`src/rtl/bcd_pkg.sv`:
```
// bcd_pkg: shared FSM states, digit constants and digit-count helper for BCD conversion
package bcd_pkg;
  typedef enum logic [1:0] {IDLE, SHIFT, DONE} state_t;
  localparam int BCD_DIGIT_W = 4;
  localparam logic [BCD_DIGIT_W-1:0] ADJ_THRESH = 4'd5;
  localparam logic [BCD_DIGIT_W-1:0] ADJ_ADD = 4'd3;
  function automatic int digits_for_width(input int w);
    return (w * 30103) / 100000 + 1;
  endfunction
endpackage

```
`src/rtl/add_three_digit.sv`:
```
// add_three_digit: double-dabble digit correction, adds 3 to a BCD digit that is 5 or more
module add_three_digit
  import bcd_pkg::*;
(
  input  logic [BCD_DIGIT_W-1:0] i_digit,
  output logic [BCD_DIGIT_W-1:0] o_digit
);
  assign o_digit = (i_digit >= ADJ_THRESH) ? i_digit + ADJ_ADD : i_digit;
endmodule

```
`src/rtl/bin_to_bcd_seq.sv`:
```
// bin_to_bcd_seq: one-shift-per-clock double-dabble binary to BCD converter; BCD_SIGNED_EN enables two's complement input with sign output
module bin_to_bcd_seq
  import bcd_pkg::*;
#(
  parameter int WIDTH  = 8,
  parameter int DIGITS = digits_for_width(WIDTH)
) (
  input  logic                          clk,
  input  logic                          rst,
  input  logic                          start,
  input  logic [WIDTH-1:0]              bin,
  output logic                          ready,
  output logic                          done,
  output logic [BCD_DIGIT_W*DIGITS-1:0] bcd,
  output logic                          sign
);
  localparam int SW    = BCD_DIGIT_W * DIGITS;
  localparam int CNT_W = $clog2(WIDTH + 1);
  state_t             r_state;
  logic [CNT_W-1:0]   r_cnt;
  logic [SW-1:0]      r_scr;
  logic [WIDTH-1:0]   r_bin;
  logic [SW-1:0]      r_bcd;
  logic               r_done;
  logic [SW-1:0]      w_adj;
  logic [SW+WIDTH-1:0] w_shift;
  logic [WIDTH-1:0]   w_mag;
  for (genvar i = 0; i < DIGITS; i++) begin : g_adj
    add_three_digit u_adj (
      .i_digit(r_scr[BCD_DIGIT_W*i +: BCD_DIGIT_W]),
      .o_digit(w_adj[BCD_DIGIT_W*i +: BCD_DIGIT_W])
    );
  end
  assign w_shift = {w_adj, r_bin} << 1;
`ifdef BCD_SIGNED_EN
  logic r_sign;
  logic r_sign_cap;
  assign w_mag = bin[WIDTH-1] ? -bin : bin;
  assign sign  = r_sign;
  // capture the operand sign at start and publish it alongside the result
  always_ff @(posedge clk) begin
    if (rst) begin
      r_sign     <= 1'b0;
      r_sign_cap <= 1'b0;
    end else begin
      if (r_state == IDLE && start) r_sign_cap <= bin[WIDTH-1];
      if (r_state == DONE) r_sign <= r_sign_cap;
    end
  end
`else
  assign w_mag = bin;
  assign sign  = 1'b0;
`endif
  assign ready = (r_state == IDLE);
  assign done  = r_done;
  assign bcd   = r_bcd;
  // conversion FSM: load, WIDTH adjust-and-shift steps, then publish the scratch as the result
  always_ff @(posedge clk) begin
    if (rst) begin
      r_state <= IDLE;
      r_cnt   <= '0;
      r_scr   <= '0;
      r_bin   <= '0;
      r_bcd   <= '0;
      r_done  <= 1'b0;
    end else begin
      r_done <= 1'b0;
      case (r_state)
        IDLE: if (start) begin
          r_bin   <= w_mag;
          r_scr   <= '0;
          r_cnt   <= CNT_W'(WIDTH);
          r_state <= SHIFT;
        end
        SHIFT: begin
          r_scr <= w_shift[SW+WIDTH-1:WIDTH];
          r_bin <= w_shift[WIDTH-1:0];
          r_cnt <= r_cnt - 1'b1;
          if (r_cnt == CNT_W'(1)) r_state <= DONE;
        end
        DONE: begin
          r_bcd   <= r_scr;
          r_done  <= 1'b1;
          r_state <= IDLE;
        end
        default: r_state <= IDLE;
      endcase
    end
  end
endmodule
```
`config.mk`:
```
export PLATFORM = asap7
export DESIGN_NAME = bin_to_bcd_seq
export DESIGN_NICKNAME = d
export VERILOG_FILES = /design/src/rtl/bcd_pkg.sv /design/src/rtl/add_three_digit.sv /design/src/rtl/bin_to_bcd_seq.sv
export SDC_FILE = /design/constraint.sdc
export NUM_CORES = 1
export LEC_CHECK = 0
export ABC_CLOCK_PERIOD_IN_PS = 190
export BUFFER_PORTS_ARGS = -buffer_cell BUFx4_ASAP7_75t_R
export CAP_MARGIN = 30
export CORE_MARGIN = 1.2
export CORE_UTILIZATION = 55
export CORNER = BC
export DETAILED_ROUTE_END_ITERATION = 7
export PLACE_DENSITY = 0.87
export RECOVER_POWER = 50
export SETUP_SLACK_MARGIN = 10.0
export SLEW_MARGIN = 10
export SYNTH_ARGS = -nofsm -noshare
export SYNTH_HDL_FRONTEND = slang
export SYNTH_SLANG_ARGS = --single-unit
```
`constraint.sdc`:
```
# times in ps, capacitances in fF
create_clock -name clk -period 190 [get_ports clk]
set_input_delay 28.5 -clock clk [delete_from_list [all_inputs] [get_ports clk]]
set_output_delay 28.5 -clock clk [all_outputs]
set_load 3 [all_outputs]
```
`asap7_excerpts/config.mk`:
```
# Some lines of asap7/config.mk
# A value set with ?= is a default, which the design's own settings replace.
export DONT_USE_CELLS          = *x1p*_ASAP7* *xp*_ASAP7*
export DONT_USE_CELLS          += SDF* ICG*
export IO_PLACER_H             ?= M4
export IO_PLACER_V             ?= M5
export MIN_ROUTING_LAYER       ?= M2
export MIN_CLK_ROUTING_LAYER   ?= M4
export MAX_ROUTING_LAYER       ?= M7
```
`asap7_excerpts/tech.lef`:
```
# Some lines of asap7/lef/asap7_tech_1x_201209.lef
LAYER M1
  TYPE ROUTING ;
  DIRECTION VERTICAL ;
  PITCH 0.036 ;
  WIDTH 0.018 ;
END M1
LAYER M2
  TYPE ROUTING ;
  DIRECTION HORIZONTAL ;
  WIDTH 0.018 ;
  PITCH 0.045 0.036 ;
END M2
LAYER M3
  TYPE ROUTING ;
  DIRECTION VERTICAL ;
  PITCH 0.036 ;
  WIDTH 0.018 ;
END M3
LAYER M4
  TYPE ROUTING ;
  DIRECTION HORIZONTAL ;
  PITCH 0.048 ;
  WIDTH 0.024 ;
END M4
LAYER M5
  TYPE ROUTING ;
  DIRECTION VERTICAL ;
  PITCH 0.048 ;
  WIDTH 0.024 ;
END M5
LAYER M6
  TYPE ROUTING ;
  DIRECTION HORIZONTAL ;
  PITCH 0.064 ;
  WIDTH 0.032 ;
END M6
LAYER M7
  TYPE ROUTING ;
  DIRECTION VERTICAL ;
  PITCH 0.064 ;
  WIDTH 0.032 ;
  TYPE ROUTING ;
  DIRECTION VERTICAL ;
END M7
# Some lines of asap7/lef/asap7sc7p5t_28_R_1x_220121a.lef
SITE asap7sc7p5t
  CLASS CORE ;
  SIZE 0.054 BY 0.270 ;
END asap7sc7p5t
```
`asap7_excerpts/setRC.tcl`:
```
# Some lines of asap7/setRC.tcl
# kohm/um and fF/um, for estimates until the routed wires are extracted.
set_layer_rc -layer M2 -resistance 4.62311E-02 -capacitance 1.84542E-01
set_layer_rc -layer M3 -resistance 3.63251E-02 -capacitance 1.53955E-01
set_layer_rc -layer M4 -resistance 2.03083E-02 -capacitance 1.89434E-01
set_layer_rc -layer M5 -resistance 1.93005E-02 -capacitance 1.71593E-01
set_layer_rc -layer M6 -resistance 1.18619E-02 -capacitance 1.76146E-01
set_layer_rc -layer M7 -resistance 1.25311E-02 -capacitance 1.47030E-01
set_wire_rc -signal -resistance 3.23151E-02 -capacitance 1.73323E-01
set_wire_rc -clock -resistance 5.13971E-02 -capacitance 1.44549E-01
```
`asap7_excerpts/cells.lib`:
```
/* An excerpt, not the whole library; the values are those that the flow read. Cells: for some kinds
   of gate, the type with the most instances after synthesis of run 1. It also covers part of the
   worst setup path after layout of run 1. Some of that path's arcs have their delay table, in full.
   Units and nominal conditions, the same in each file, are given once. Other cells, attributes and
   tables are omitted. */
/* asap7/lib/NLDM/asap7sc7p5t_AO_RVT_FF_nldm_211120.lib.gz */
library (asap7sc7p5t_AO_RVT_FF_nldm_211120) {
  delay_model : table_lookup;
  capacitive_load_unit (1,ff);
  leakage_power_unit : "1pW";
  time_unit : "1ps";
  voltage_unit : "1V";
  nom_temperature : 0;
  nom_voltage : 0.77;
  operating_conditions (PVT_0P77V_0C) {
    process : 1;
    temperature : 0;
    voltage : 0.77;
  }
  cell (AO32x1_ASAP7_75t_R) {
    area : 0.11664;
    leakage_power () {
      value : 81.0493;
    }
    pin (Y) {
      direction : output;
      function : "(A1 * A2 * A3) + (B1 * B2)";
      max_capacitance : 46.08;
    }
    pin (A1) {
      direction : input;
      capacitance : 0.555933;
      rise_capacitance : 0.551033;
      fall_capacitance : 0.555933;
    }
    pin (A2) {
      direction : input;
      capacitance : 0.469737;
      rise_capacitance : 0.469737;
      fall_capacitance : 0.466388;
    }
    pin (A3) {
      direction : input;
      capacitance : 0.517448;
      rise_capacitance : 0.517448;
      fall_capacitance : 0.513832;
    }
    pin (B1) {
      direction : input;
      capacitance : 0.485909;
      rise_capacitance : 0.485159;
      fall_capacitance : 0.485909;
    }
    pin (B2) {
      direction : input;
      capacitance : 0.443089;
      rise_capacitance : 0.443089;
      fall_capacitance : 0.437955;
    }
  }
}
/* asap7/lib/NLDM/asap7sc7p5t_INVBUF_RVT_FF_nldm_220122.lib.gz */
library (asap7sc7p5t_INVBUF_RVT_FF_nldm_211120) {
  lu_table_template (delay_template_7x7_x1) {
    variable_1 : input_net_transition;
    variable_2 : total_output_net_capacitance;
  }
  cell (BUFx4_ASAP7_75t_R) {
    area : 0.10206;
    pin (Y) {
      direction : output;
      function : "A";
      max_capacitance : 184.32;
      timing () {
        related_pin : "A";
        timing_sense : positive_unate;
        timing_type : combinational;
        cell_fall (delay_template_7x7_x1) {
          index_1 ("5, 10, 20, 40, 80, 160, 320");
          index_2 ("2.88, 5.76, 11.52, 23.04, 46.08, 92.16, 184.32");
          values ( \
            "18.9473, 21.5124, 25.7711, 33.1743, 46.9534, 73.9535, 127.789", \
            "20.4529, 23.065, 27.3391, 34.754, 48.5328, 75.5265, 129.343", \
            "23.9217, 26.5185, 30.7907, 38.1769, 51.9492, 78.9506, 132.736", \
            "30.1347, 32.7855, 37.0947, 44.4477, 58.1987, 85.1778, 138.958", \
            "38.9961, 41.8456, 46.309, 53.9355, 67.826, 94.7909, 148.461", \
            "51.3636, 54.4924, 59.4302, 67.4496, 81.4959, 108.576, 162.229", \
            "68.7158, 72.2414, 77.7109, 86.2596, 100.606, 127.462, 180.908" \
          );
        }
      }
    }
    pin (A) {
      direction : input;
      capacitance : 0.581966;
      rise_capacitance : 0.581966;
      fall_capacitance : 0.581489;
    }
  }
  cell (INVx1_ASAP7_75t_R) {
    area : 0.04374;
    leakage_power () {
      value : 32.6162;
    }
    pin (Y) {
      direction : output;
      function : "!A";
      max_capacitance : 46.08;
    }
    pin (A) {
      direction : input;
      capacitance : 0.683716;
      rise_capacitance : 0.683678;
      fall_capacitance : 0.683716;
    }
  }
}
/* asap7/lib/NLDM/asap7sc7p5t_OA_RVT_FF_nldm_211120.lib.gz */
library (asap7sc7p5t_OA_RVT_FF_nldm_211120) {
  cell (OA211x2_ASAP7_75t_R) {
    area : 0.11664;
    leakage_power () {
      value : 109.87;
    }
    pin (Y) {
      direction : output;
      function : "(A1 * B * C) + (A2 * B * C)";
      max_capacitance : 92.16;
    }
    pin (A1) {
      direction : input;
      capacitance : 0.541166;
      rise_capacitance : 0.536639;
      fall_capacitance : 0.541166;
    }
    pin (A2) {
      direction : input;
      capacitance : 0.570419;
      rise_capacitance : 0.570067;
      fall_capacitance : 0.570419;
    }
    pin (B) {
      direction : input;
      capacitance : 0.437017;
      rise_capacitance : 0.437017;
      fall_capacitance : 0.430291;
    }
    pin (C) {
      direction : input;
      capacitance : 0.447261;
      rise_capacitance : 0.447261;
      fall_capacitance : 0.439142;
    }
  }
}
/* asap7/lib/NLDM/asap7sc7p5t_SIMPLE_RVT_FF_nldm_211120.lib.gz */
library (asap7sc7p5t_SIMPLE_RVT_FF_nldm_250407) {
  lu_table_template (delay_template_7x7) {
    variable_1 : input_net_transition;
    variable_2 : total_output_net_capacitance;
  }
  cell (AND2x2_ASAP7_75t_R) {
    area : 0.08748;
    pin (Y) {
      direction : output;
      function : "(A * B)";
      max_capacitance : 92.16;
      timing () {
        related_pin : "B";
        timing_sense : positive_unate;
        timing_type : combinational;
        cell_fall (delay_template_7x7) {
          index_1 ("5, 10, 20, 40, 80, 160, 320");
          index_2 ("1.44, 2.88, 5.76, 11.52, 23.04, 46.08, 92.16");
          values ( \
            "13.9294, 16.1726, 19.993, 26.9498, 40.448, 67.2566, 120.767", \
            "15.5715, 17.8149, 21.6388, 28.6146, 42.1023, 68.8939, 122.448", \
            "18.7696, 20.9977, 24.8384, 31.8057, 45.2973, 72.1149, 125.675", \
            "23.5796, 25.9486, 29.8863, 36.932, 50.426, 77.243, 130.764", \
            "30.38, 32.9329, 37.0757, 44.2087, 57.7727, 84.57, 138.107", \
            "40.1348, 43.0062, 47.404, 54.7516, 68.3536, 95.1079, 148.678", \
            "54.5025, 57.6843, 62.6229, 70.5026, 84.3015, 110.899, 164.382" \
          );
        }
      }
    }
    pin (A) {
      direction : input;
      capacitance : 0.565527;
      rise_capacitance : 0.565527;
      fall_capacitance : 0.554236;
    }
    pin (B) {
      direction : input;
      capacitance : 0.577011;
      rise_capacitance : 0.576139;
      fall_capacitance : 0.577011;
    }
  }
  cell (NAND2x1_ASAP7_75t_R) {
    area : 0.08748;
    cell_leakage_power : 73.0228;
    leakage_power () {
      value : 73.0228;
    }
    pin (Y) {
      direction : output;
      function : "(!A) + (!B)";
      max_capacitance : 46.08;
    }
    pin (A) {
      direction : input;
      capacitance : 1.07898;
      rise_capacitance : 1.07898;
      fall_capacitance : 1.04531;
    }
    pin (B) {
      direction : input;
      capacitance : 1.08055;
      rise_capacitance : 1.07894;
      fall_capacitance : 1.08055;
    }
  }
}
/* asap7/lib/NLDM/asap7sc7p5t_SEQ_RVT_FF_nldm_220123.lib */
library (asap7sc7p5t_SEQ_RVT_FF_nldm_220123) {
  lu_table_template (delay_template_7x7) {
    variable_1 : input_net_transition;
    variable_2 : total_output_net_capacitance;
  }
  cell (DFFHQNx1_ASAP7_75t_R) {
    area : 0.2916;
    leakage_power () {
      value : 150.698;
    }
    pin (QN) {
      direction : output;
      function : "IQN";
      max_capacitance : 46.08;
      timing () {
        related_pin : "CLK";
        timing_sense : non_unate;
        timing_type : rising_edge;
        cell_fall (delay_template_7x7) {
          index_1 ("5, 10, 20, 40, 80, 160, 320");
          index_2 ("0.72, 1.44, 2.88, 5.76, 11.52, 23.04, 46.08");
          values ( \
            "32.221, 35.789, 41.5655, 50.4255, 65.2031, 92.4605, 145.878", \
            "33.746, 37.3171, 43.095, 51.954, 66.7169, 93.9906, 147.409", \
            "36.461, 40.0331, 45.8049, 54.6668, 69.46, 96.7046, 150.123", \
            "40.3932, 43.9543, 49.7248, 58.5865, 73.3693, 100.627, 154.045", \
            "45.564, 49.1282, 54.8955, 63.7651, 78.5317, 105.809, 159.231", \
            "52.3004, 55.8437, 61.6145, 70.4879, 85.2735, 112.537, 165.966", \
            "60.604, 64.1543, 69.9242, 78.7897, 93.5819, 120.861, 174.31" \
          );
        }
      }
    }
    pin (CLK) {
      direction : input;
      capacitance : 0.52201;
      rise_capacitance : 0.517449;
      fall_capacitance : 0.52201;
    }
    pin (D) {
      direction : input;
      capacitance : 0.62135;
      rise_capacitance : 0.62135;
      fall_capacitance : 0.619256;
    }
    ff (IQN,IQNN) {
      clocked_on : "CLK";
      next_state : "!D";
    }
  }
}
```
### After elaboration in Yosys (flattened, before gate mapping)

Index checks and enable logic that the tools add are counted.

| operators by class | value |
|---|---|
| reductions and logical operators | 4 |
| mux-type cells | 13 |
| equality and inequality tests | 5 |
| magnitude comparators | 3 |
| add/sub/neg operators | 4 |

Operator list:

| operator | count |
|---|---|
| one-hot mux 12 bit (2 select lines) | 1 |
| one-hot mux 8 bit (2 select lines) | 1 |
| greater-or-equal comparator 4 x 3 -> 1 bit, second input constant | 3 |
| two-way mux 12 bit | 1 |
| two-way mux 4 bit | 3 |
| adder 4 x 2 -> 4 bit, second input constant | 2 |
| two-way mux 8 bit | 1 |
| one-hot mux 4 bit (2 select lines) | 1 |
| == test 4 x 1 -> 1 bit, second input constant | 1 |
| two-way mux 2 bit | 2 |
| != test 2 bit, second input constant | 2 |
| one-hot mux 2 bit (2 select lines) | 1 |
| AND reduction 2 bit | 2 |
| subtractor 4 x 1 -> 4 bit, second input constant | 1 |
| adder 3 x 2 -> 3 bit, second input constant | 1 |
| two-way mux 3 bit | 1 |
| == test 2 x 1 -> 1 bit, second input constant | 1 |
| == test 2 bit, second input constant | 1 |
| logical NOT 2 bit | 1 |
| nonzero test 2 bit | 1 |
| two-way mux 1 bit | 1 |

| storage, ports and cells | value |
|---|---|
| output and inout bits | 15 |
| logic and storage cells | 35 |
| bits of input ports | 11 |
| register bits | 39 |

### Longest topological paths before layout

Gate-level depths: netlist of run 1.

| logic depth | value |
|---|---|
| depth in word-level cells | 3 |
| depth in mapped cells | 6 |
| depth with buffers taken out | 4 |

### Modules after synthesis

A second synthesis of run 1 with hierarchy kept.

| unflattened totals | value |
|---|---|
| cells, all modules | 210 |
| area total of the unflattened synthesis | 27.265 um^2 |

By module, submodules not included:

| module | times used | area an instance (um^2) | cells each |
|---|---|---|---|
| bin_to_bcd_seq | 1 | 23.415 | 171 |
| add_three_digit | 3 | 1.283 | 13 |

### Worst setup path before layout of run 1

Ideal clock, no wire load.

| timing path | value |
|---|---|
| path kind | reg-to-reg |
| from | register r_state[0] |
| to | register r_scr[11] |
| library setup time | 15.1 ps |
| arrival | 140.2 ps |
| path slack | 34.7 ps |
| stages on the path, launching flop included | 6 |
| required time | 174.9 ps |
| path through | DFFHQNx1 INVx4 AND3x2 BUFx6f AO32x1 AO22x2 |

| between the ends | value |
|---|---|
| longest elaborated chain between the ends | 3 |
| elaborated cells between the ends (all ways) | 6 |
| those cells by class | 2 x eq/ne; 1 x mux; 3 x reduce/logical |

Ends and longest elaborated chain:

| what | RTL line | text |
|---|---|---|
| start, declared | bin_to_bcd_seq.sv:19 | `state_t r_state;` |
| start signal, assigned | bin_to_bcd_seq.sv:60 | `r_state <= IDLE;` |
| start signal, assigned | bin_to_bcd_seq.sv:73 | `r_state <= SHIFT;` |
| start signal, assigned | bin_to_bcd_seq.sv:79 | `if (r_cnt == CNT_W'(1)) r_state <= DONE;` |
| == test 2 x 1 -> 1 bit / logical NOT 2 bit (equally long branches) | bin_to_bcd_seq.sv:68 | `case (r_state)` |
| nonzero test 2 bit (no source line) / != test 2 bit (equally long branches) | -- |  |
| AND reduction 2 bit (no source line) | -- |  |
| end signal, assigned | bin_to_bcd_seq.sv:76 | `r_scr <= w_shift[SW+WIDTH-1:WIDTH];` |
| end, declared | bin_to_bcd_seq.sv:21 | `logic [SW-1:0] r_scr;` |

Several ways; a longest one is shown, not always the timed one.
A chain may end at the register's enable or synchronous reset.

### Worst setup path in the final report of run 1

| timing path | value |
|---|---|
| from | register r_state[1] |
| to | output port ready |

| between the ends | value |
|---|---|
| longest elaborated chain between the ends | 1 |

Ends and longest elaborated chain:

| what | RTL line | text |
|---|---|---|
| logical NOT 2 bit | bin_to_bcd_seq.sv:54 | `assign ready = (r_state == IDLE);` |
| end, declared | bin_to_bcd_seq.sv:12 | `output logic ready,` |

Every way passes these cells.

### Use of the excerpt's cells after synthesis of run 1

Cells by type:

| cell type | count | total area (um^2) |
|---|---|---|
| DFFHQNx1 | 39 | 11.372 |
| INVx1 | 29 | 1.268 |
| OA211x2 | 19 | 2.216 |
| NAND2x1 | 18 | 1.575 |
| AO32x1 | 11 | 1.283 |
| AND2x2 | 7 | 0.612 |
| types not in the excerpt (23) | 83 | 8.938 |
| all cells | 206 | 27.265 |

### Cell delays on the worst setup path of the routed design of run 1

Loads are pin plus wire capacitance. Wire resistance can move a delay away from a plain table lookup.

| launch | value |
|---|---|
| path kind | reg-to-output |
| clock arrival at the launching flip-flop | 39.2 ps |

Arc by arc:

| cell type | pins | transitions | wire delay to the input (ps) | slew at the input (ps) | fanout | load capacitance (fF) | arc delay (ps) | arrival at the output (ps) |
|---|---|---|---|---|---|---|---|---|
| DFFHQNx1 | CLK to QN | rise to fall | 0.0 | 27.6 | 10 | 8.22 | 61.8 | 101.0 |
| AND2x2 | B to Y | fall to fall | 1.4 | 52.7 | 2 | 1.46 | 25.7 | 128.1 |
| BUFx4 | A to Y | fall to fall | 0.2 | 8.8 | 1 | 3.26 | 20.3 | 148.6 |

| end of the path | value |
|---|---|
| arrival | 149.0 ps |
| required time | 161.5 ps |
| path slack | 12.5 ps |

==> impl_results.md, run 1 <==
- Status: completed
- Minimum clock period: between 150 and 200 ps
- Vias in the first global route: 1608
- Clk root buf: BUFx2
- RSZ-0062 raised after global routing: false
- Post-synthesis cell count: about 210
- Hold path depth: 2
- Row cnt: 25
- Pin count of the biggest net entering global routing: 29
- H-tree levels: 2
- First-pass GRT wire length: about 700 um
- Worst hold slack: roughly 6.0 ps
- CP Capture Type: primary output
- #FFs+latches synth: 39
- Gr usage total: 6.05%
- Clock Path Buffers: 2
- Drt wl/cell: around 1.5 um
- DP HPWL: 311 um
- Crit path DAT: 149 ps
- Multi-input gate area: roughly 13 sq um
- Residual DRC: 0
- Most common cell after layout, fill and taps aside: DFFHQNx1
- Final antenna-violating net count: 0
- Post-DP Area: approximately 30 sq um
- Netlist Area Pre-Place: approximately 27 sq um
- Sequential area share after synthesis: 41.7%
- Post-placement cell count: between 200 and 300
- Final setup viols: 0
- Clock transition at path regs: ~28 ps
- 1st-pass router iterations: 2
- Layout Skew: ~3.2 ps
- Crit-path max FO: 10
- P per Cell Area: between 20000 and 25000 nW/um^2
- IO buf count: 24
- CTS tree: built
- Max Clock Freq: around 5600 MHz
- Mapped Nets: between 200 and 250
- Die Ht: approximately 9.4 um
- Register area: 11.4 sq um
- Reg2reg end: r_scr[7]
- WL final: approximately 420 um
- Synth cell types: 29
- Period utilisation layout: between 90% and 100%
- Final Instance Area: 30.7 sq um
- Layout cell share with drive strength beyond 1: a little under two fifths
- Die area: roughly 90 sq um
- FF-to-FF setup slack: between 15 and 20 ps
- Reg2reg start: r_state[1]
- Fillers: 233
- Crit start category: flop
- Hold endpoint: r_bin[2]
- Slew of the pin with the lowest slew margin: 58.4 ps
- Most frequent cells in the layout: DFFHQNx1, INVx1, BUFx4
- Initial Util: 58.0%
- DIE WIDTH: roughly 9.4 um
- Syn-to-layout area delta: 12.7%
- CP required: between 150 and 200 ps
- IO Pins: 26
- Warnings, synthesis: 1
- TNS Setup: 0 ps
- Iter 0 DRT Violations: 65
- Pins Over Slew Limit: 0
- Mapped Avg Cell Area: roughly 0.13 sq um
- Hold buffer count at CTS: 0
- Fin. Hold Viols: 0
- Setup WS post-layout: 12.5 ps
- PnR Total Power: slightly above 0.6 mW
- Core ar.: approximately 47 sq um
- Crit path kind: reg -> out
- Placement-stage worst setup slack: 18.7 ps
- Routed via count: roughly 1800
- NumNets Final: between 200 and 250
- Max-cap viol count: 0
- Reg2Reg Depth: 4
- Slew Limit Headroom: ~82%
- P_leak: 19.2 nW
- Antenna Diode Count: 0
- Worst IR Drop VDD: ~5 mV
- Hold Crit Class: in -> reg
- Clk sink count: 39
- Hold_sp: rst
- Worst-Skew Late Latency: 39 ps
- Routability cong.: around 0.5
- Via density: roughly 6.5
- Post-Layout Cell Count: roughly 280
- CTS Buf Count: 5
- Layout Utilization: around two thirds
- Gr ovfl total: 0
## kinds of logic after synthesis
| kind of cell | Yosys count | share of synthesized area (%) |
|---|---|---|
| other cells | 1 | 0.160 |
| buf+inv | 49 | 11.4 |
| simple gates | 47 | 15.5 |
| flops | 39 | 41.7 |
| compound gates | 68 | 30.1 |
| xor+xnor | 2 | 1.18 |
## worst max-delay path, stage by stage, from the launching register on
cell and delay (ps):
DFFHQNx1 62, AND2x2 26, BUFx4 20
## area by class of cell
class	instances	area share, %
flip-flops and latches	39	37.0
clock inverters	1	0.237
repair buffers	30	9.63
multi-input cells	117	41.2
well taps	50	4.75
clock buffers	7	2.33
tie cells	1	0.142
inverters	31	4.65
## power breakdown
| part | switching (mW) | total [mW] | internal [mW] |
|---|---|---|---|
| Sequential | 0.0120 | 0.337 | 0.325 |
| Clock | 0.105 | 0.191 | 0.0867 |
| Combinational | 0.0471 | 0.0948 | 0.0476 |
| Total | 0.164 | 0.623 | 0.459 |
## sequential cells by signal (all words and copies together) (netlist names)
| name | count |
|---|---|
| r_state | 2 |
| bcd | 12 |
| r_scr | 12 |
| done | 1 |
| r_cnt | 4 |
| r_bin | 8 |
## synthesized netlist by cell type
cell type / instances / area, sq um
DFFHQNx1: 39 / 11.4
INVx1: 29 / 1.27
OA211x2: 19 / 2.22
NAND2x1: 18 / 1.57
OA21x2: 12 / 1.22
AO32x1: 11 / 1.28
AO21x1: 9 / 0.787
OR3x1: 9 / 0.787
BUFx2: 8 / 0.583
AND2x2: 7 / 0.612
AOI221x1: 6 / 1.22
BUFx3: 5 / 0.437
AND3x1: 4 / 0.350
NOR2x1: 4 / 0.350
OAI22x1: 4 / 0.583
BUFx6f: 3 / 0.437
OAI21x1: 3 / 0.350
AND4x1: 2 / 0.204
AO22x1: 2 / 0.262
BUFx4f: 2 / 0.233
XNOR2x2: 2 / 0.321
AND2x4: 1 / 0.146
AND3x2: 1 / 0.102
AO22x2: 1 / 0.146
AOI21x1: 1 / 0.117
INVx3: 1 / 0.0729
INVx4: 1 / 0.0875
OR2x2: 1 / 0.0875
TIELOx1: 1 / 0.0437
## worst max path at each step
stage,startpoint,endpoint,slack [ps],cells after the start
floorplan,r_state[0],r_scr[11],35,5
global placement,r_state[1],r_scr[7],21,4
detailed placement,r_state[1],r_scr[7],19,4
CTS,r_state[0],ready,12,3
global route,r_state[1],ready,8,2
finish,r_state[1],ready,13,2
## per-layer routing
| layer | vias to the layer above | routed length (um) | track usage, % |
|---|---|---|---|
| M7 | - | 0 | 0 |
| M2 | 944 | 177 | 14.7 |
| M3 | 95 | 194 | 10.4 |
| M1 | 750 | - | - |
| M6 | 0 | 0 | 0 |
| M5 | 0 | 13 | 2.06 |
| M4 | 16 | 35 | 2.53 |
## repair_timing
action / CTS / global route
setup endpoints to repair: 0 / 1
setup buffers: 0 / 1
resized for setup: 0 / 1
endpoints found under the hold margin: 0 / 0
(Power assumes the default switching activity.)
==> run 2: changes to the inputs <==
--- a/config.mk
+++ b/config.mk
@@ -8,6 +8,7 @@
 export ABC_CLOCK_PERIOD_IN_PS = 190
 export BUFFER_PORTS_ARGS = -buffer_cell BUFx4_ASAP7_75t_R
 export CAP_MARGIN = 30
+export CORE_ASPECT_RATIO = 1.1
 export CORE_MARGIN = 1.2
 export CORE_UTILIZATION = 55
 export CORNER = BC
==> run 2 against run 1 <==
Effect of this change: first-iteration DRC count decreased by 31%; sequential cell count stayed put; cell count up 1.4%; worst hold slack improved by 0.29 ps; via count increased by 0.55%; count of clock-buffer cells in the layout unchanged; sequential share of layout area fell by 0.31 points; highest routed layer unchanged; critical path type unchanged; routed wire length shrank 3.1%.
==> impl_results.md, run 2 (synthesis results as in run 1) <==
- Layout Skew: 3.85 ps (was 3.16 ps)
- IO Pins: 26 (unchanged)
- Fillers: 232 (was 233)
- Gr ovfl total: 0 (unchanged)
- Period utilisation layout: 91.4% (was 93.4%)
- Fin. Hold Viols: 0 (unchanged)
- FF-to-FF setup slack: 26 ps (was 16 ps)
- P per Cell Area: 20100 nW/um^2 (was 20300 nW/um^2)
- Slew of the pin with the lowest slew margin: 61.6 ps (was 58.4 ps)
- Slew Limit Headroom: 80.8% (was 81.8%)
- DIE WIDTH: 9.11 um (was 9.44 um)
- Residual DRC: 0 (unchanged)
- Crit path kind: reg -> out (unchanged)
- Initial Util: 58.5% (was 58.0%)
- Pin count of the biggest net entering global routing: 29 (unchanged)
- Most frequent cells in the layout: DFFHQNx1, INVx1, BUFx4 (unchanged)
- Status: completed (unchanged)
- Routability cong.: 0.484 (was 0.497)
- H-tree levels: 2 (unchanged)
- Layout cell share with drive strength beyond 1: 37.3% (was 37.2%)
- DP HPWL: 300 um (was 311 um)
- Crit-path max FO: 5 (was 10)
- WL final: 408 um (was 421 um)
- Die Ht: 9.78 um (was 9.44 um)
- CP Capture Type: primary output (unchanged)
- Gr usage total: 5.85% (was 6.05%)
- Final setup viols: 0 (unchanged)
- Drt wl/cell: 1.46 um (was 1.53 um)
- CP required: 162 ps (about the same)
- Minimum clock period: 174 ps (was 177 ps)
- IO buf count: 24 (unchanged)
- Clk root buf: BUFx2 (unchanged)
- Pins Over Slew Limit: 0 (unchanged)
- 1st-pass router iterations: 4 (was 2)
- Critical Path End: ready (unchanged)
- Crit start category: flop (unchanged)
- Vias in the first global route: 1594 (was 1608)
- Worst-Skew Late Latency: 39 ps (about the same)
- Clock transition at path regs: 27 ps (was 28 ps)
- RSZ-0062 raised after global routing: false (unchanged)
- Iter 0 DRT Violations: 45 (was 65)
- First-pass GRT wire length: 689 um (was 703 um)
- Core ar.: 46.6 sq um (was 47.0 sq um)
- Antenna Diode Count: 0 (unchanged)
- P_leak: 19.5 nW (was 19.2 nW)
- Reg2reg start: r_state[1] (unchanged)
- Die area: 89.2 sq um (was 89.1 sq um)
- TNS Setup: 0 ps (unchanged)
- Hold Crit Class: in -> reg (unchanged)
- Clk sink count: 39 (unchanged)
- Reg2reg end: r_scr[3] (was r_scr[7])
- Clock Path Buffers: 2 (unchanged)
- Crit path from: r_state[0] (was r_state[1])
- Via density: 6.48 (was 6.54)
- Layout Utilization: 66.4% (was 65.3%)
- Max-cap viol count: 0 (unchanged)
- Worst IR Drop VDD: 4.49 mV (was 5.00 mV)
- Final antenna-violating net count: 0 (unchanged)
- CTS tree: built (unchanged)
- Hold buffer count at CTS: 0 (unchanged)
- Row cnt: 26 (was 25)
- Crit path DAT: 145 ps (was 149 ps)
- Max Clock Freq: 5760 MHz (was 5630 MHz)
- Syn-to-layout area delta: 13.6% (was 12.7%)
- Most common cell after layout, fill and taps aside: DFFHQNx1 (unchanged)
- Reg2Reg Depth: 4 (unchanged)
- Routed via count: 1815 (was 1805)
- CTS Buf Count: 5 (unchanged)
- NumNets Final: 238 (was 236)
==> run 2: stage by stage <==
stage | hold WS, ps | power [mW] | area (sq um) | setup slack [ps] | instances
floorplan | 36.3 | 0.432 | 27.3 | 34.7 | 206
global placement | 41.6 | 0.442 | 30.1 | 28.0 | 270
detailed placement | 41.4 | 0.443 | 30.1 | 26.4 | 270
CTS | 4.89 | 0.624 | 30.9 | 13.5 | 278
global route | 4.29 | 0.641 | 31.0 | 10.2 | 280
finish | 6.25 | 0.622 | 31.0 | 16.3 | 280
==> run 2: worst min-delay path by stage <==
| stage | slack, ps | startpoint | end | depth (start not counted) |
|---|---|---|---|---|
| floorplan | 36 | bin[2] | r_bin[2] | 2 |
| global placement | 42 | r_bin[6] | r_bin[6] | 1 |
| detailed placement | 41 | r_bin[2] | r_bin[2] | 1 |
| CTS | 5 | rst | r_bin[2] | 2 |
| global route | 4 | rst | r_bin[2] | 2 |
| finish | 6 | rst | r_bin[2] | 2 |
==> run 2: timing repair <==
action	in CTS	in global routing
setup buffers	0	2
resized for setup	0	1
setup endpoints to repair	0	1
hold endpoints to repair	0	0
==> run 2: final cells by class <==
class	instances	area, sq um	area share [%]
Clock buffer	7	0.714	2.31
Clock inverter	1	0.0729	0.235
Inverter	31	1.43	4.61
Multi-Input combinational cell	117	12.7	41.0
Sequential cell	39	11.4	36.7
Tap cell	52	1.52	4.89
Tie cell	1	0.0437	0.141
Timing Repair Buffer	32	3.12	10.1
==> run 2: power breakdown <==
| part | internal, mW | switching, mW |
|---|---|---|
| clock network | 0.0866 | 0.103 |
| registers | 0.325 | 0.0122 |
| logic | 0.0492 | 0.0469 |
| total | 0.461 | 0.162 |
==> run 2: worst max-delay path, cell delays in order, from the launching register on <==
cell,delay [ps]
DFFHQNx1,49
BUFx3,22
AND2x4,16
BUFx4,19
==> run 2: layer usage <==
metal	global-route usage [%]	wire [um]
M3	10.8	193
M2	14.0	169
M7	0	0
M5	1.67	9
M4	2.14	35
M6	0	0
==> run 3: changes to the inputs <==
--- a/config.mk
+++ b/config.mk
@@ -16,7 +16,10 @@
 export PLACE_DENSITY = 0.87
 export RECOVER_POWER = 50
 export SETUP_SLACK_MARGIN = 10.0
+export SKIP_LAST_GASP = 1
 export SLEW_MARGIN = 10
 export SYNTH_ARGS = -nofsm -noshare
 export SYNTH_HDL_FRONTEND = slang
+export SYNTH_HIERARCHICAL = 1
+export SYNTH_MINIMUM_KEEP_SIZE = 0
 export SYNTH_SLANG_ARGS = --single-unit
==> run 3 against run 2 <==
Effect of this change: cell count is 0.71% higher; design area is 0.56% lower; sequential share of layout area is 0.21 points higher; non-clock buffer count is 4 lower; count of clock-buffer cells in the layout is 1 higher; clock skew is 0.82 ps lower; sequential cell count stayed put; register-to-register slack better by 2 ps; global-route usage is 0.19 points higher; area after synthesis is 0.91% lower; utilization is 0.17 points higher; clock power is 13% lower; critical endpoint unchanged; largest power group unchanged.
==> impl_results.md, run 3 <==
- Status: completed (unchanged)
- Crit-path max FO: 8 (was 5)
- TNS Setup: 0 ps (unchanged)
- Netlist Area Pre-Place: 27.0 sq um (was 27.3 sq um)
- Crit path cell chain: AND2x2 > BUFx4 (was BUFx3 > AND2x4 > BUFx4)
- Clk sink count: 39 (unchanged)
- Warnings, synthesis: 35 (was 1)
- Post-Layout Cell Count: 282 (was 280)
- DP HPWL: 303 um (was 300 um)
- Reg2reg end: r_state[1] (was r_scr[3])
- Hold_sp: rst (unchanged)
- RSZ-0062 raised after global routing: false (unchanged)
- Worst-Skew Late Latency: 38 ps (was 39 ps)
- Mapped Avg Cell Area: 0.130 sq um (was 0.132 sq um)
- CP required: 162 ps (about the same)
- Slew Limit Headroom: 80.8% (about the same)
- Worst stage delay on the critical path: 63 ps (was 49 ps)
- Residual DRC: 0 (unchanged)
- Post-DP Area: 30.2 sq um (was 30.1 sq um)
- Placement-stage worst setup slack: 26.2 ps (was 26.4 ps)
- Slowest cell on crit path: DFFHQNx1 (unchanged)
- CTS Buf Count: 5 (unchanged)
- Pins Over Slew Limit: 0 (unchanged)
- Core ar.: 46.2 sq um (was 46.6 sq um)
- Max-cap viol count: 0 (unchanged)
- Syn-to-layout area delta: 14.0% (was 13.6%)
- Post-placement cell count: 274 (was 270)
- Clock transition at path regs: 25 ps (was 27 ps)
- First-pass GRT wire length: 711 um (was 689 um)
- Crit start category: flop (unchanged)
- Fin. Hold Viols: 0 (unchanged)
- CP Capture Type: primary output (unchanged)
- M3 WL: 201 um (was 193 um)
- # Post-CTS Setup Buffers: 0 (unchanged)
- Period utilisation layout: 94.2% (was 91.4%)
- DIE WIDTH: 9.08 um (was 9.11 um)
- Pin count of the biggest net entering global routing: 30 (was 29)
- Final setup viols: 0 (unchanged)
- Antenna Diode Count: 0 (unchanged)
- Vias in the first global route: 1690 (was 1594)
- Most common cell after layout, fill and taps aside: DFFHQNx1 (unchanged)
- FF-to-FF setup slack: 28 ps (was 26 ps)
- Initial Util: 58.4% (was 58.5%)
- P_leak: 19.5 nW (about the same)
- Layout cell share with drive strength beyond 1: 35.7% (was 37.3%)
- CTS tree: built (unchanged)
- Routability cong.: 0.482 (was 0.484)
- 1st-pass router iterations: 4 (unchanged)
- M2 WL: 157 um (was 169 um)
- H-tree levels: 2 (unchanged)
- Routed via count: 1858 (was 1815)
- Minimum clock period: 179 ps (was 174 ps)
- WL final: 410 um (was 408 um)
- Setup WS post-layout: 11.1 ps (was 16.3 ps)
- Hold path depth: 2 (unchanged)
- Final Instance Area: 30.8 sq um (was 31.0 sq um)
- Worst IR Drop VDD: 4.03 mV (was 4.49 mV)
- Mapped Nets: 219 (was 217)
- Clk root buf: BUFx2 (unchanged)
- Worst hold slack: 4.55 ps (was 6.25 ps)
- Slew of the pin with the lowest slew margin: 61.5 ps (was 61.6 ps)
- Reg2reg start: r_state[0] (was r_state[1])
- Gr ovfl total: 0 (unchanged)
- Crit path kind: reg -> out (unchanged)
- Max Clock Freq: 5590 MHz (was 5760 MHz)
- Drt wl/cell: 1.45 um (was 1.46 um)
- Via density: 6.59 (was 6.48)
- Layout Skew: 3.03 ps (was 3.85 ps)
- Gr usage total: 6.04% (was 5.85%)
- Crit path DAT: 150 ps (was 145 ps)
- Reg2Reg Depth: 3 (was 4)
- IO buf count: 24 (unchanged)
- Final antenna-violating net count: 0 (unchanged)
- P per Cell Area: 19000 nW/um^2 (was 20100 nW/um^2)
- IO Pins: 26 (unchanged)
- Die area: 88.5 sq um (was 89.2 sq um)
- NumNets Final: 240 (was 238)
- Die Ht: 9.75 um (was 9.78 um)
- Iter 0 DRT Violations: 72 (was 45)
- Routed wl M4: 33 um (was 35 um)
- Post-synthesis cell count: 208 (was 206)
- Hold Crit Class: in -> reg (unchanged)
- Most frequent cells in the layout: DFFHQNx1, INVx1, BUFx4 (unchanged)
- Clock Path Buffers: 2 (unchanged)
- Row cnt: 26 (unchanged)
- Hold endpoint: r_cnt[1] (was r_bin[2])
-- run 3: per-layer routing --
metal,GRT usage [%],vias up,share of wire [%]
M1,-,768,-
M7,0,-,0
M5,2.57,0,3.9
M3,11.6,92,49
M6,0,0,0
M4,2.30,21,8.0
M2,13.1,977,38
-- run 3: worst max-delay path by stage --
stage               depth (start not counted)    endpoint  slack, ps  startpoint
finish                                      2       ready         11  r_state[1]
global route                                2       ready          7  r_state[1]
CTS                                         2       ready         11  r_state[1]
detailed placement                          3  r_state[1]         26  r_state[0]
global placement                            3  r_state[1]         28  r_state[0]
floorplan                                   5    r_cnt[2]         42  r_state[0]
-- run 3: power by group --
| group | switching (mW) | total, mW | internal (mW) |
|---|---|---|---|
| Clock | 0.0972 | 0.165 | 0.0674 |
| Sequential | 0.0114 | 0.336 | 0.325 |
| Combinational | 0.0453 | 0.0855 | 0.0401 |
-- run 3: per-stage QoR --
stage	power (mW)	util [%]
final	0.587	66.6
after global routing	0.601	66.6
after CTS	0.588	66.6
after detailed placement	0.434	65.2
after global placement	0.433	65.2
after floorplan	0.420	-
-- run 3: cell type report --
type,count,area (sq um)
Fill cell,208,15.4
Multi-Input combinational cell,113,12.5
Sequential cell,39,11.4
Timing Repair Buffer,28,2.78
Inverter,41,1.91
Tap cell,52,1.52
Clock buffer,8,0.671
Tie cell,1,0.0437
-- run 3: worst max-delay path: cells and delay by family (launching register included) --
family	cells	cell delay [ps]
simple gates	1	28
buf+inv	1	20
flops	1	63
-- run 3: repair_timing --
item | in CTS | in global routing
endpoints found under the setup margin | 0 | 1
gates resized for setup | 0 | 1
hold buffers | 0 | 0
